`config.mk`:
```
export PLATFORM = ihp-sg13g2
export DESIGN_NAME = host_mmio_monitor
export DESIGN_NICKNAME = d
export VERILOG_FILES = /design/src/rtl/host_mmio_pkg.sv /design/src/rtl/sync_fifo.sv /design/src/rtl/host_mmio_monitor.sv
export SDC_FILE = /design/constraint.sdc
export NUM_CORES = 1
export LEC_CHECK = 0
export ABC_AREA = 1
export BUFFER_PORTS_ARGS = -buffer_cell sg13g2_buf_2
export CORE_MARGIN = 24
export CORE_UTILIZATION = 40
export CTS_BUF_LIST = sg13g2_buf_2 sg13g2_buf_4 sg13g2_buf_8
export DETAILED_ROUTE_END_ITERATION = 8
export PLACE_DENSITY = 0.62
export REMOVE_ABC_BUFFERS = 1
export SLEW_MARGIN = 20
export SYNTH_ARGS = -nofsm -noshare
export SYNTH_HDL_FRONTEND = slang
export SYNTH_SLANG_ARGS = --single-unit
```
`constraint.sdc`:
```
create_clock -name clk -period 1.7 [get_ports clk]
set_clock_uncertainty 0.1 [all_clocks]
set_input_delay 0.34 -clock clk [delete_from_list [all_inputs] [get_ports clk]]
set_output_delay 0.34 -clock clk [all_outputs]
set_load 0.005 [all_outputs]
```
`src/rtl/host_mmio_pkg.sv`:
```
// host_mmio_pkg
// Shared definitions for the host MMIO monitor. It holds the register offsets
// inside the MMIO window, the window size, the exit code reported on a
// watchdog timeout, the run-state enum and a width helper used for
// parameter-derived signal widths.
package host_mmio_pkg;

  // Register offsets relative to BASE.
  localparam logic [31:0] OFS_PUTC0    = 32'h0000_001C;  // legacy alias of PUTC(0)
  localparam logic [31:0] OFS_EXIT     = 32'h0000_002C;
  localparam logic [31:0] OFS_CHAN     = 32'h0000_0100;  // PUTC(n) at OFS_CHAN + 4n
  localparam logic [31:0] WIN_SIZE     = 32'h0000_0200;  // claimed window [BASE, BASE+WIN_SIZE)

  localparam logic [31:0] EXIT_TIMEOUT = 32'hFFFF_FFFF;

  typedef enum logic [1:0] {
    RUN   = 2'd0,
    DRAIN = 2'd1,
    DONE  = 2'd2
  } state_e;

  // Widths that come from $clog2 can collapse to 0 (NCHAN=1) or be too
  // narrow for a comfortable counter; this clamps them to a floor.
  function automatic int unsigned width_at_least(input int unsigned w,
                                                 input int unsigned floor_w);
    return (w < floor_w) ? floor_w : w;
  endfunction

endpackage

```
`src/rtl/sync_fifo.sv`:
```
// sync_fifo
// Single-clock FIFO with flop storage and a combinational read of the head
// entry. Pointers carry one extra MSB so that full and empty are
// distinguishable without a separate counter. The read port shows zero while
// the FIFO is empty, so the unreset storage never leaks to the outputs.
//
// Ports:
//   clk, resetb : clock, synchronous active-low reset
//   push, wdata : write request and data; ignored when full unless popping
//   pop         : remove the head entry; ignored when empty
//   rdata       : head entry (zero while empty)
//   full, empty : occupancy flags
module sync_fifo #(
  parameter int unsigned WIDTH = 8,
  parameter int unsigned DEPTH = 16
) (
  input  logic             clk,
  input  logic             resetb,
  input  logic             push,
  input  logic             pop,
  input  logic [WIDTH-1:0] wdata,
  output logic [WIDTH-1:0] rdata,
  output logic             full,
  output logic             empty
);

  localparam int unsigned AW = $clog2(DEPTH);

  logic [AW:0]      wr_ptr_q, wr_ptr_d;
  logic [AW:0]      rd_ptr_q, rd_ptr_d;
  logic [WIDTH-1:0] mem_q [DEPTH];
  logic [WIDTH-1:0] mem_d [DEPTH];
  logic             do_push;
  logic             do_pop;

  assign empty = (wr_ptr_q == rd_ptr_q);
  assign full  = (wr_ptr_q[AW] != rd_ptr_q[AW]) &&
                 (wr_ptr_q[AW-1:0] == rd_ptr_q[AW-1:0]);

  // A push into a full FIFO is fine when the head leaves on the same edge:
  // the write lands in the slot being vacated.
  assign do_pop  = pop && !empty;
  assign do_push = push && (!full || do_pop);

  assign rdata = empty ? '0 : mem_q[rd_ptr_q[AW-1:0]];

  always_comb begin
    wr_ptr_d = wr_ptr_q;
    rd_ptr_d = rd_ptr_q;
    mem_d    = mem_q;
    if (do_push) begin
      mem_d[wr_ptr_q[AW-1:0]] = wdata;
      wr_ptr_d = wr_ptr_q + 1'b1;
    end
    if (do_pop) begin
      rd_ptr_d = rd_ptr_q + 1'b1;
    end
  end

  // NOTE: sequential state uses non-blocking assignments so every flop
  // samples the pre-edge values, independent of statement order.
  always_ff @(posedge clk) begin
    if (!resetb) begin
      wr_ptr_q <= '0;
      rd_ptr_q <= '0;
    end else begin
      wr_ptr_q <= wr_ptr_d;
      rd_ptr_q <= rd_ptr_d;
    end
  end

  // NOTE: the storage has no reset; equal pointers already mark it empty
  // and rdata is masked, so clearing it would only add reset fan-out.
  always_ff @(posedge clk) begin
    mem_q <= mem_d;
  end

endmodule

```
`src/rtl/host_mmio_monitor.sv`:
```
// host_mmio_monitor
// Snoops the core's data-memory write channel and claims writes that fall in
// the MMIO window [BASE, BASE+0x200). Claimed writes never reach the RAM.
// Inside the window it provides an NCHAN-channel character console (buffered
// in a FIFO and drained over valid/ready), an exit register that waits for
// the console to drain before reporting done, a PC-stagnation watchdog and
// an out-of-range write detector for unclaimed writes at or above MEM_TOP.
//
// Ports:
//   clk, resetb            : clock, synchronous active-low reset
//   stall, if_pc           : core stall and fetch PC (watchdog inputs)
//   dmem_wready/waddr/wdata/wstrb : snooped core write channel
//   ram_wready             : write strobe to the RAM, claimed addresses masked
//   out_valid/ready/data/chan : console character stream
//   exit_valid, exit_code  : run finished (sticky) and its code
//   timeout                : watchdog fired (sticky)
//   range_err, err_addr    : illegal write seen (sticky) and its first address
//   drop_cnt               : characters lost to a full FIFO (saturating)
module host_mmio_monitor
  import host_mmio_pkg::*;
#(
  parameter logic [31:0] BASE       = 32'h9000_0000,
  parameter int unsigned NCHAN      = 2,
  parameter int unsigned FIFO_DEPTH = 16,
  parameter int unsigned TIMEOUT    = 100,
  parameter logic [31:0] MEM_TOP    = 32'h0004_0000,
  localparam int unsigned CW        = width_at_least($clog2(NCHAN), 1)
) (
  input  logic          clk,
  input  logic          resetb,
  input  logic          stall,
  input  logic [31:0]   if_pc,
  input  logic          dmem_wready,
  input  logic [31:0]   dmem_waddr,
  input  logic [31:0]   dmem_wdata,
  input  logic [3:0]    dmem_wstrb,
  output logic          ram_wready,
  output logic          out_valid,
  input  logic          out_ready,
  output logic [7:0]    out_data,
  output logic [CW-1:0] out_chan,
  output logic          exit_valid,
  output logic [31:0]   exit_code,
  output logic          timeout,
  output logic          range_err,
  output logic [31:0]   err_addr,
  output logic [15:0]   drop_cnt
);

  localparam int unsigned WDW = width_at_least($clog2(TIMEOUT + 1), 8);
  localparam int unsigned FW  = CW + 8;

  // ---------------------------------------------------------------- decode
  logic [31:0]   ofs;
  logic          in_win;
  logic          hit_chan;
  logic          hit_alias;
  logic          putc_hit;
  logic          exit_hit;
  logic          range_hit;
  logic [CW-1:0] putc_chan;
  logic          unused_wstrb;

  // Console writes are byte-agnostic: the low byte of wdata is the character.
  assign unused_wstrb = ^dmem_wstrb;

  // Unsigned wrap makes addresses below BASE look huge, so one compare
  // covers both ends of the window.
  assign ofs    = dmem_waddr - BASE;
  assign in_win = ofs < WIN_SIZE;

  assign hit_chan  = in_win && (ofs >= OFS_CHAN) &&
                     (ofs < OFS_CHAN + 32'(4 * NCHAN)) && (ofs[1:0] == 2'b00);
  assign hit_alias = (ofs == OFS_PUTC0);
  // OFS_CHAN has no bits in [5:2], so those bits of the offset are n.
  assign putc_chan = hit_alias ? '0 : ofs[2 +: CW];

  assign putc_hit  = dmem_wready && (hit_chan || hit_alias);
  assign exit_hit  = dmem_wready && (ofs == OFS_EXIT);
  assign range_hit = dmem_wready && !in_win && (dmem_waddr >= MEM_TOP);

  assign ram_wready = dmem_wready && !in_win;

  // ------------------------------------------------------------------ state
  state_e      state_q, state_d;
  logic [31:0] exit_code_q, exit_code_d;
  logic        timeout_q, timeout_d;
  logic        range_err_q, range_err_d;
  logic [31:0] err_addr_q, err_addr_d;
  logic [15:0] drop_cnt_q, drop_cnt_d;
  logic [31:0] prev_pc_q, prev_pc_d;
  logic [WDW-1:0] wd_cnt_q, wd_cnt_d;

  logic          wd_fire;
  logic          fifo_push;
  logic          fifo_pop;
  logic          fifo_full;
  logic          fifo_empty;
  logic [FW-1:0] fifo_rdata;

  // ------------------------------------------------------------------- FIFO
  assign fifo_push = putc_hit && (state_q == RUN);
  assign fifo_pop  = out_valid && out_ready;

  sync_fifo #(
    .WIDTH (FW),
    .DEPTH (FIFO_DEPTH)
  ) u_fifo (
    .clk    (clk),
    .resetb (resetb),
    .push   (fifo_push),
    .pop    (fifo_pop),
    .wdata  ({putc_chan, dmem_wdata[7:0]}),
    .rdata  (fifo_rdata),
    .full   (fifo_full),
    .empty  (fifo_empty)
  );

  assign out_valid = !fifo_empty;
  assign out_data  = fifo_rdata[7:0];
  assign out_chan  = fifo_rdata[FW-1:8];

  // --------------------------------------------------------------- watchdog
  assign wd_fire = (state_q == RUN) && (wd_cnt_q == WDW'(TIMEOUT));

  always_comb begin
    prev_pc_d = if_pc;
    wd_cnt_d  = wd_cnt_q;
    if (state_q != RUN || if_pc != prev_pc_q) begin
      wd_cnt_d = '0;
    end else if (!stall) begin
      // Never exceeds TIMEOUT in RUN: the fire moves the FSM out of RUN.
      wd_cnt_d = wd_cnt_q + WDW'(1);
    end
  end

  // -------------------------------------------------------- FSM and flags
  // NOTE: every variable gets a default before any branch, so no path
  // leaves one unassigned and no latch is inferred.
  always_comb begin
    state_d     = state_q;
    exit_code_d = exit_code_q;
    timeout_d   = timeout_q;
    drop_cnt_d  = drop_cnt_q;

    unique case (state_q)
      RUN: begin
        if (exit_hit) begin
          exit_code_d = dmem_wdata;
          state_d     = DRAIN;
        end else if (wd_fire) begin
          timeout_d   = 1'b1;
          exit_code_d = EXIT_TIMEOUT;
          state_d     = DRAIN;
        end
      end
      DRAIN: begin
        if (fifo_empty) state_d = DONE;
      end
      DONE: begin
        state_d = DONE;
      end
      default: begin
        state_d = RUN;
      end
    endcase

    // Only RUN pushes, so writes discarded in DRAIN/DONE never count.
    if (fifo_push && fifo_full && !fifo_pop && drop_cnt_q != 16'hFFFF) begin
      drop_cnt_d = drop_cnt_q + 16'd1;
    end
  end

  always_comb begin
    range_err_d = range_err_q || range_hit;
    err_addr_d  = (range_hit && !range_err_q) ? dmem_waddr : err_addr_q;
  end

  always_ff @(posedge clk) begin
    if (!resetb) begin
      state_q     <= RUN;
      exit_code_q <= '0;
      timeout_q   <= 1'b0;
      range_err_q <= 1'b0;
      err_addr_q  <= '0;
      drop_cnt_q  <= '0;
      prev_pc_q   <= '0;
      wd_cnt_q    <= '0;
    end else begin
      state_q     <= state_d;
      exit_code_q <= exit_code_d;
      timeout_q   <= timeout_d;
      range_err_q <= range_err_d;
      err_addr_q  <= err_addr_d;
      drop_cnt_q  <= drop_cnt_d;
      prev_pc_q   <= prev_pc_d;
      wd_cnt_q    <= wd_cnt_d;
    end
  end

  assign exit_valid = (state_q == DONE);
  assign exit_code  = exit_code_q;
  assign timeout    = timeout_q;
  assign range_err  = range_err_q;
  assign err_addr   = err_addr_q;
  assign drop_cnt   = drop_cnt_q;

endmodule

```
==> flow_summary.yaml, run 1 <==
cells_and_area:
  fill_cells: 3442
  area_delta_synth_final_pct: 35.4
  drive_above_1_share_pct: 24.1
  antennaDiodeCount: 0
  fin_nets: 2511
  final_cell_area_um2: 34100
  instances_no_fill: 2410
grt:
  grt_pass1_wl_um: 88500
  antenna_found_initial: 0
  globalRouteTotalUtil_pct: 8.36
  grt_max_degree: 9
  grt_pass1_vias: 13300
  grt_overflow: 0
timing:
  finalCritPeriodShare_pct: 111
  drv_fanout: 0
  rsz0062_at_grt: "true"
  finalWorstSetupSlack_ns: -0.181
  hold_violations: 0
  final-setup-viol-count: 107
  period_needed_ns: 1.88
  maxSlewHeadroom_pct: 86.3
  finalMaxSlewViolations: 0
  timing.fmax_ghz: 0.532
  finalHoldWorstSlack_ns: 0.108
  worst_pin_slew_ns: 0.345
die:
  fp.coreArea_um2: 61600
  nWellTaps: 0
  ios: 199
  chipWidth_um: 299
  die_area_um2: 89300
  row_count: 65
  initial_core_util_pct: 40.9
  die_height_um: 299
critical_path:
  startpoint: "u_fifo.rd_ptr_q[1]"
  r2r-start: "drop_cnt[2]"
  cp.arrival_ns: 1.44
  cp_top_family: "buffers and inverters"
  slowest_stage: "dfrbpq_2"
  cpPeakStageDelay_ns: 0.21
  cp.depth: 11
  path_cells: "buf_8 > nand2_2 > inv_2 > buf_8 > buf_8 > a22oi_1 > nand3_1 > o21ai_1 > a221oi_1 > buf_2 > buf_2"
  r2r_cells: 13
  cp_common_cell: "buf_8"
  cp-start-kind: "flop"
  regToRegSetupSlack_ns: -0.04
  cp_max_fo: 7
  setup.worst_path.end_class: "output port"
  r2r_end: "drop_cnt[7]"
  crit_buf_inv: 6
  worstPathRequired_ns: 1.26
  critPathKind: "reg2out"
  setup.worst_path.end: "out_data[7]"
pwr:
  power_mw: 13.3
  cellPowerDensity_nw_per_um2: 391
  leakage_nw: 1910
  vdd_ir_drop_max_v: 0.00897
hold_path:
  min_path_type: "in2reg"
  hold_start: "if_pc[5]"
detailed_routing:
  metal4_length_um: 1330
  vias_per_cell: 5.22
  ant_nets: 0
  route.vias.total: 12600
  drt-total-wl_um: 57800
  routedWlPerCell_um: 24.0
  wl_metal3_um: 27000
  drc: 0
  drt_iter0_drc: 665
  topRoutingLayerUsed: "Metal4"
  wl_metal2_um: 29500
  drt_first_pass_iters: 5
place:
  port_buffers: 194
  gp_congestion: 0.559
  dp.cells: 2302
  postPlaceCellArea_um2: 31200
  place_hpwl_um: 45100
  pre_cts_slack_ns: -0.420
clock_tree:
  insertion_delay_ns: 0.29
  cts_buffer_depth: 3
  cts.sinks: 278
  htreeDepth: 3
  cts_buffers: 44
  cts_root_buf: "buf_8"
  clk_pin_slew_ns: 0.04
  cts_tree: "done"
  hold_buffers: 0
synthesis:
  synth.largest_area_cell: "dfrbpq_1"
  netlist.area_leader.share_pct: 54.1
  synth_commonest_cells: "nand2_1 (360), dfrbpq_1 (278), nand3_1 (206), inv_1 (199), a21oi_1 (89)"
  ys_ff_latch: 278
  synthTopCellsByArea: "dfrbpq_1 (54%), nand2_1 (10%), nand3_1 (7.4%)"
  synth_area_um2: 25200
  ys.flop_type: "dfrbpq_1"
  synth.most_common_cell: "nand2_1"
  yosysSeqAreaShare_pct: 54.1
  syn_avg_cell_area_um2: 15.4
  syn-instance-count: 1638
  yosysUniqueCellTypes: 32
  ys_warn_count: 1
status:
  violations: "negative setup slack"
  status: "finished with violations"
run:
  cap_violations: 0
through the flow:
step / setup TNS (ns) / utilization, %
global route: -22.26 / 55.4
CTS: -2.06 / 54.6
finish: -5.10 / 55.4
floorplan: -135.85 / -
detailed placement: -57.17 / 50.7
global placement: -61.84 / 50.7
worst reg2reg max path: cells and delay by family (launching register included):
family	cells	stage delay (ns)
buffers and inverters	3	0.28
flip-flops	1	0.19
AND/OR/NAND/NOR	10	1.04
power breakdown:
group          total [mW]  internal [mW]  switching [mW]
clock network        3.80           2.13            1.68
registers            8.98           8.95          0.0332
logic               0.543          0.221           0.322
total                13.3           11.3            2.03
metal layers:
layer / up-vias / global-route usage (%)
Metal1: 6808 / -
Metal2: 5558 / 19.5
Metal3: 203 / 14.3
Metal4: 0 / 0.0766
Metal5: - / 0
sequential cells by signal (all words and copies together) (netlist names):
register	count
drop_cnt	16
prev_pc_q	32
state_q	2
range_err	1
wd_cnt_q	8
exit_code	32
u_fifo.mem_q	144
u_fifo.wr_ptr_q	5
u_fifo.rd_ptr_q	5
err_addr	32
timeout	1
logic make-up (layout without fill, tap and decap cells):
kind of cell / count (synthesis) / count (layout) / synth area share (%)
muxes: 9 / 9 / 0.649
AOI/OAI and AO/OA: 210 / 210 / 8.58
DFF: 278 / 278 / 54.1
buffers and inverters: 312 / 807 / 8.24
and+or+nand+nor: 795 / 795 / 26.5
xor gates and xnor gates: 33 / 33 / 1.90
other: 1 / 278 / 0.0288
layout by cell type, fill, tap and decap left out, drive strengths merged, types with 19 or more instances in the layout:
cell type / instances
nor2: 49
xnor2: 19
a221oi: 34
nor3: 38
dfrbpq: 278
nand3: 206
inv: 203
nand2: 388
nand2b: 72
tiehi: 278
a22oi: 27
a21oi: 93
buf: 604
o21ai: 56
repair_timing:
item,in CTS,in global routing
pin swaps,38,21
setup buffers,51,12
resized for setup,138,82
setup endpoints to repair,170,179
cell type report:
cell class	instances	area [µm²]	area share, %
clock buffer	49	1160	3.39
multi-input combinational	1047	10000	29.4
tie	278	2020	5.92
sequential	278	13600	40.0
inverter	202	1160	3.40
timing repair buffer	555	6090	17.9
clock inverter	1	7.26	0.0213
how the worst min path moves through the flow:
stage	to	slack (ns)	cells after the start
after floorplan	u_fifo.mem_q[100]	0.16	2
after global placement	u_fifo.mem_q[54]	0.17	2
after detailed placement	u_fifo.mem_q[29]	0.18	2
after CTS	prev_pc_q[25]	0.07	3
after global routing	prev_pc_q[30]	0.07	3
final	prev_pc_q[5]	0.11	3
No activity file was read; power rests on OpenSTA's default activity.
==> inputs of run 2 (changes only) <==
--- a/config.mk
+++ b/config.mk
@@ -8,10 +8,10 @@
 export ABC_AREA = 1
 export BUFFER_PORTS_ARGS = -buffer_cell sg13g2_buf_2
 export CORE_MARGIN = 24
-export CORE_UTILIZATION = 40
+export CORE_UTILIZATION = 50
 export CTS_BUF_LIST = sg13g2_buf_2 sg13g2_buf_4 sg13g2_buf_8
 export DETAILED_ROUTE_END_ITERATION = 8
-export PLACE_DENSITY = 0.62
+export PLACE_DENSITY = 0.75
 export REMOVE_ABC_BUFFERS = 1
 export SLEW_MARGIN = 20
 export SYNTH_ARGS = -nofsm -noshare
==> run 2 against run 1 <==
Effect of this change:
- via count increased by 3.4%
- flip-flop and latch count unchanged
- utilization increased by 15 points
- combinational power decreased by 5.2%
- the flow still finishes with violations (negative setup slack)
- non-clock buffer count decreased by 25
==> flow_summary.yaml, run 2 (synthesis results as in run 1) <==
cells_and_area:
  fill_cells: 2292
  largest-register: "u_fifo.mem_q"
  drive_above_1_share_pct: 29.3
  finish.utilization_pct: 69.9
  fin_nets: 2486
  final_cell_mix: "tiehi (278), dfrbpq_1 (274), buf_2 (241)"
  largest_reg_flops: 144
  layout_commonest_cell: "tiehi"
  area_delta_synth_final_pct: 36.4
  antennaDiodeCount: 0
clock_tree:
  cts_buffers: 44
  cts_buffer_depth: 3
  hold_buffers: 0
  clk_pin_slew_ns: 0.04
  cts_tree: "done"
  htreeDepth: 3
  cts_root_buf: "buf_8"
  cts.sinks: 278
  insertion_delay_ns: 0.29
timing:
  maxSlewHeadroom_pct: 88.3
  worst_pin_slew_ns: 0.294
  finalSetupTns_ns: -6.62
  finalMaxSlewViolations: 0
  rsz0062_at_grt: "true"
  finalCritPeriodShare_pct: 114
  drv_fanout: 0
  final-setup-viol-count: 135
  timing.fmax_ghz: 0.514
  hold_violations: 0
  finalWorstSetupSlack_ns: -0.246
  finalHoldWorstSlack_ns: 0.108
  period_needed_ns: 1.95
die:
  fp.coreArea_um2: 49100
  initial_core_util_pct: 51.2
  row_count: 58
  nWellTaps: 0
  ios: 199
  die_area_um2: 74200
  chipWidth_um: 272
  die_height_um: 272
detailed_routing:
  metal4_length_um: 2410
  vias_per_cell: 5.45
  drt-total-wl_um: 60400
  routedWlPerCell_um: 25.3
  drt_first_pass_iters: 4
  route.vias.total: 13000
  wl_metal3_um: 26600
  ant_nets: 0
  drc: 0
  drt_iter0_drc: 753
  wl_metal2_um: 31300
status:
  violations: "negative setup slack"
  status: "finished with violations"
pwr:
  cellPowerDensity_nw_per_um2: 387
  vdd_ir_drop_max_v: 0.00637
  leakage_nw: 1160
critical_path:
  cp-start-kind: "flop"
  setup.worst_path.end_class: "output port"
  cp.arrival_ns: 1.51
  worstPathRequired_ns: 1.26
  critPathKind: "reg2out"
  cp_max_fo: 5
place:
  pre_cts_slack_ns: -0.386
  port_buffers: 194
  place_hpwl_um: 45900
  gp_congestion: 0.590
grt:
  grt_overflow: 0
  grt_pass1_vias: 13200
  globalRouteTotalUtil_pct: 10.1
  grt_pass1_wl_um: 88700
  antenna_found_initial: 0
  grt_max_degree: 9
run:
  cap_violations: 0
hold_path:
  min_path_type: "in2reg"
-- run 2: changes by cell type in the layout (fill, tap and decap cells not counted), sizes merged --
cell  before  now
buf      604  579
-- run 2: final timing paths --
kind,startpoint,endpoint,slack [ns],cells past startpoint
worst min-delay path,if_pc[12],prev_pc_q[12],0.11,3
worst max register to register,u_fifo.rd_ptr_q[0],drop_cnt[6],-0.07,15
worst max-delay path,u_fifo.rd_ptr_q[0],out_data[2],-0.25,10
worst min register to register,u_fifo.mem_q[127],u_fifo.mem_q[127],0.18,2
-- run 2: power breakdown --
part	internal, mW	switching (mW)
combinational	0.196	0.319
sequential	8.95	0.0341
clock	2.13	1.67
-- run 2: per-stage QoR --
step                      total power [mW]  std cells  cell area (µm²)
after detailed placement              9.56       2298            31000
after global placement                9.54       2298            31000
after CTS                             13.3       2362            32500
after global routing                  13.6       2385            34400
final                                 13.3       2385            34400
after floorplan                       9.25       1805            26200
-- run 2: worst max-delay path: stages (launching register included) --
cell      delay [ns]
dfrbpq_2        0.20
buf_8           0.09
nor2_2          0.12
buf_2           0.12
buf_8           0.08
buf_2           0.10
a22oi_1         0.09
nand3_1         0.07
a21oi_2         0.08
nor3_2          0.15
buf_2           0.12
-- run 2: timing repair --
action	4_1_cts	5_1_grt
hold endpoints to repair	0	0
endpoints found under the setup margin	100	205
pin swaps	17	76
resized for setup	43	324
setup buffers	14	26
gates cloned	0	0
-- run 2: final cells by class --
| class | count | area (µm²) | area share (%) |
|---|---|---|---|
| multi-input cells | 1047 | 10400 | 30.4 |
| inverters | 202 | 1140 | 3.31 |
| flip-flops and latches | 278 | 13600 | 39.7 |
| repair buffers | 530 | 5970 | 17.4 |
| clock buffers | 49 | 1160 | 3.36 |
| clock inverters | 1 | 7.26 | 0.0211 |
| tie cells | 278 | 2020 | 5.87 |
-- run 2: per-layer routing --
metal / part of all wire (%) / GRT usage, % / up-vias
Metal5: 0.13 / 0.0374 / -
Metal4: 4.0 / 0.0933 / 6
Metal3: 44 / 17.0 / 395
Metal2: 52 / 24.1 / 5826
Metal1: - / - / 6764
==> inputs of run 3 (changes only) <==
--- a/config.mk
+++ b/config.mk
@@ -16,4 +16,5 @@
 export SLEW_MARGIN = 20
 export SYNTH_ARGS = -nofsm -noshare
 export SYNTH_HDL_FRONTEND = slang
+export SYNTH_HIERARCHICAL = 1
 export SYNTH_SLANG_ARGS = --single-unit
==> run 3 against run 2 <==
Effect of this change:
- the flow still finishes with violations (negative setup slack)
- total power hardly changed
- non-clock buffer count is 39 lower
- utilization is 2.4 points lower
- cell area is 3.9% lower
- global-route usage is 0.48 points lower
- cell count is 3.9% lower
- routed wire length is 5.1% lower
- flip-flop and latch count stayed put
- clock power hardly changed
- critical endpoint unchanged
- highest routed layer unchanged
==> flow_summary.yaml, run 3 <==
synthesis:
  yosysSeqAreaShare_pct: 54.7
  synth_area_um2: 24900
  ys.flop_type: "dfrbpq_1"
  synth.largest_area_cell: "dfrbpq_1"
  synth_commonest_cells: "nand2_1 (279), dfrbpq_1 (278), inv_1 (230), o21ai_1 (155), nand3_1 (135)"
  syn_avg_cell_area_um2: 15.8
  synthTopCellsByArea: "dfrbpq_1 (55%), nand2_1 (8.1%), o21ai_1 (5.6%)"
  yosysUniqueCellTypes: 31
  ys_ff_latch: 278
  synth.most_common_cell: "nand2_1"
  ys_warn_count: 4
  syn-instance-count: 1577
  netlist.area_leader.share_pct: 54.7
hold_path:
  hold_start: "if_pc[20]"
  hold_end: "prev_pc_q[20]"
  min_path_type: "in2reg"
  whs_path_depth: 3
timing:
  final-setup-viol-count: 45
  hold_violations: 0
  worst_pin_slew_ns: 0.303
  timing.fmax_ghz: 0.551
  drv_fanout: 0
  period_needed_ns: 1.82
  finalCritPeriodShare_pct: 107
  finalSetupTns_ns: -1.65
  finalWorstSetupSlack_ns: -0.116
  finalHoldWorstSlack_ns: 0.0999
  finalMaxSlewViolations: 0
  rsz0062_at_grt: "true"
  maxSlewHeadroom_pct: 87.9
pwr:
  leakage_nw: 1220
  comb_power_share_pct: 3.9
  vdd_ir_drop_max_v: 0.00790
  p_int_mw: 11.3
  p_clk_share_pct: 28.6
  power.share.sequential_pct: 67.6
  p_sw_share_pct: 15.2
  power_mw: 13.3
  cellPowerDensity_nw_per_um2: 403
  p_sw_mw: 2.02
die:
  chipWidth_um: 271
  fp.coreArea_um2: 48900
  initial_core_util_pct: 50.9
  ios: 199
  die_area_um2: 73600
  row_count: 58
  die_height_um: 271
  nWellTaps: 0
detailed_routing:
  route.vias.total: 12500
  drt_first_pass_iters: 5
  ant_nets: 0
  vias_per_cell: 5.44
  drt-total-wl_um: 57300
  drc: 0
  drt_iter0_drc: 789
  routedWlPerCell_um: 25.0
cells_and_area:
  antennaDiodeCount: 0
  drive_above_1_share_pct: 24.5
  multi_input_area_um2: 9120
  final_cell_area_um2: 33000
  largest-register: "u_fifo/mem_q"
  fin_nets: 2392
  seqCellArea_um2: 13600
  instances_no_fill: 2291
  area_delta_synth_final_pct: 32.5
  fill_cells: 2309
  layout_commonest_cell: "tiehi"
  finish.utilization_pct: 67.5
  largest_reg_flops: 144
  final_cell_mix: "tiehi (278), dfrbpq_1 (274), buf_2 (219)"
critical_path:
  path_cells: "buf_8 > buf_8 > buf_1 > o21ai_1 > nand3_1 > nand3_1 > a21oi_2 > buf_2"
  startpoint: "u_fifo/rd_ptr_q[0]"
  r2r_cells: 14
  r2r-start: "u_fifo/rd_ptr_q[1]"
  slowest_stage: "o21ai_1"
  r2r_end: "u_fifo/mem_q[137]"
  cp_max_fo: 7
  cp-start-kind: "flop"
  regToRegSetupSlack_ns: -0.04
  cpPeakStageDelay_ns: 0.20
  worstPathRequired_ns: 1.26
  critPathKind: "reg2out"
  cp.arrival_ns: 1.38
  setup.worst_path.end_class: "output port"
clock_tree:
  hold_buffers: 0
  cts_tree: "done"
  cts.sinks: 278
  cts_root_buf: "buf_8"
  insertion_delay_ns: 0.29
  clk_pin_slew_ns: 0.03
  htreeDepth: 3
  cts_buffer_depth: 3
  cts_buffers: 44
place:
  pre_cts_slack_ns: -0.460
  place_hpwl_um: 43900
  port_buffers: 194
  dp.cells: 2195
  gp_congestion: 0.600
  postPlaceCellArea_um2: 29800
grt:
  grt_pass1_vias: 12500
  grt_max_degree: 9
  grt_overflow: 0
  grt_pass1_wl_um: 83200
  antenna_found_initial: 0
  globalRouteTotalUtil_pct: 9.65
status:
  status: "finished with violations"
  violations: "negative setup slack"
run:
  cap_violations: 0
## run 3: cell count changes after synthesis, sizes merged, moves of 11 or more
cell and delta:
nand3 -71, nor2 +18, inv +30, nand2b -14, xnor2 -11, nand2 -91, o21ai +99
## run 3: power by group through the flow
| stage | logic [mW] | clock network [mW] | registers (mW) |
|---|---|---|---|
| after floorplan | 0.202 | 0 | 9.06 |
| after global routing | 0.575 | 4.05 | 8.98 |
| final | 0.516 | 3.80 | 8.98 |
| after global placement | 0.460 | 0 | 9.07 |
| after CTS | 0.476 | 3.80 | 8.98 |
| after detailed placement | 0.473 | 0 | 9.07 |
## run 3: repair_timing
item | 4_1_cts | 5_1_grt
endpoints found under the setup margin | 170 | 200
setup buffers | 17 | 32
pin swaps | 33 | 39
gates resized for setup | 72 | 214
hold endpoints to repair | 0 | 0
## run 3: final cells by class
| type | instances | area share (%) |
|---|---|---|
| clock buffers | 49 | 3.50 |
| flip-flops and latches | 278 | 41.3 |
| tie cells | 278 | 6.11 |
| inverters | 232 | 4.04 |
| repair buffers | 491 | 17.5 |
| clock inverters | 1 | 0.0220 |
| multi-input cells | 962 | 27.6 |
## run 3: cells by family after synthesis
family | share of synthesized area, %
AOI/OAI and AO/OA | 12.3
xor gates and xnor gates | 1.22
buffers and inverters | 10.9
DFF | 54.7
other | 0.0583
and+or+nand+nor | 20.8
## run 3: critical path: cells and delay by family (launching register included)
| family | cells | cell delay, ns |
|---|---|---|
| simple gates | 2 | 0.24 |
| flops | 1 | 0.19 |
| compound gates | 2 | 0.29 |
| buf+inv | 4 | 0.37 |
## run 3: per-layer routing
layer / GRT usage [%] / vias up / wire, µm
Metal3: 16.4 / 390 / 26000
Metal5: 0 / - / 40
Metal2: 22.7 / 5563 / 29000
Metal1: - / 6508 / -
Metal4: 0.0706 / 5 / 2260
## run 3: worst max-delay path by stage
stage	slack, ns	to
CTS	-0.1	out_data[7]
global route	-0.23	out_data[2]
global placement	-0.40	u_fifo/mem_q[43]
finish	-0.12	out_data[2]
floorplan	-1.00	u_fifo/mem_q[126]
detailed placement	-0.46	u_fifo/mem_q[33]
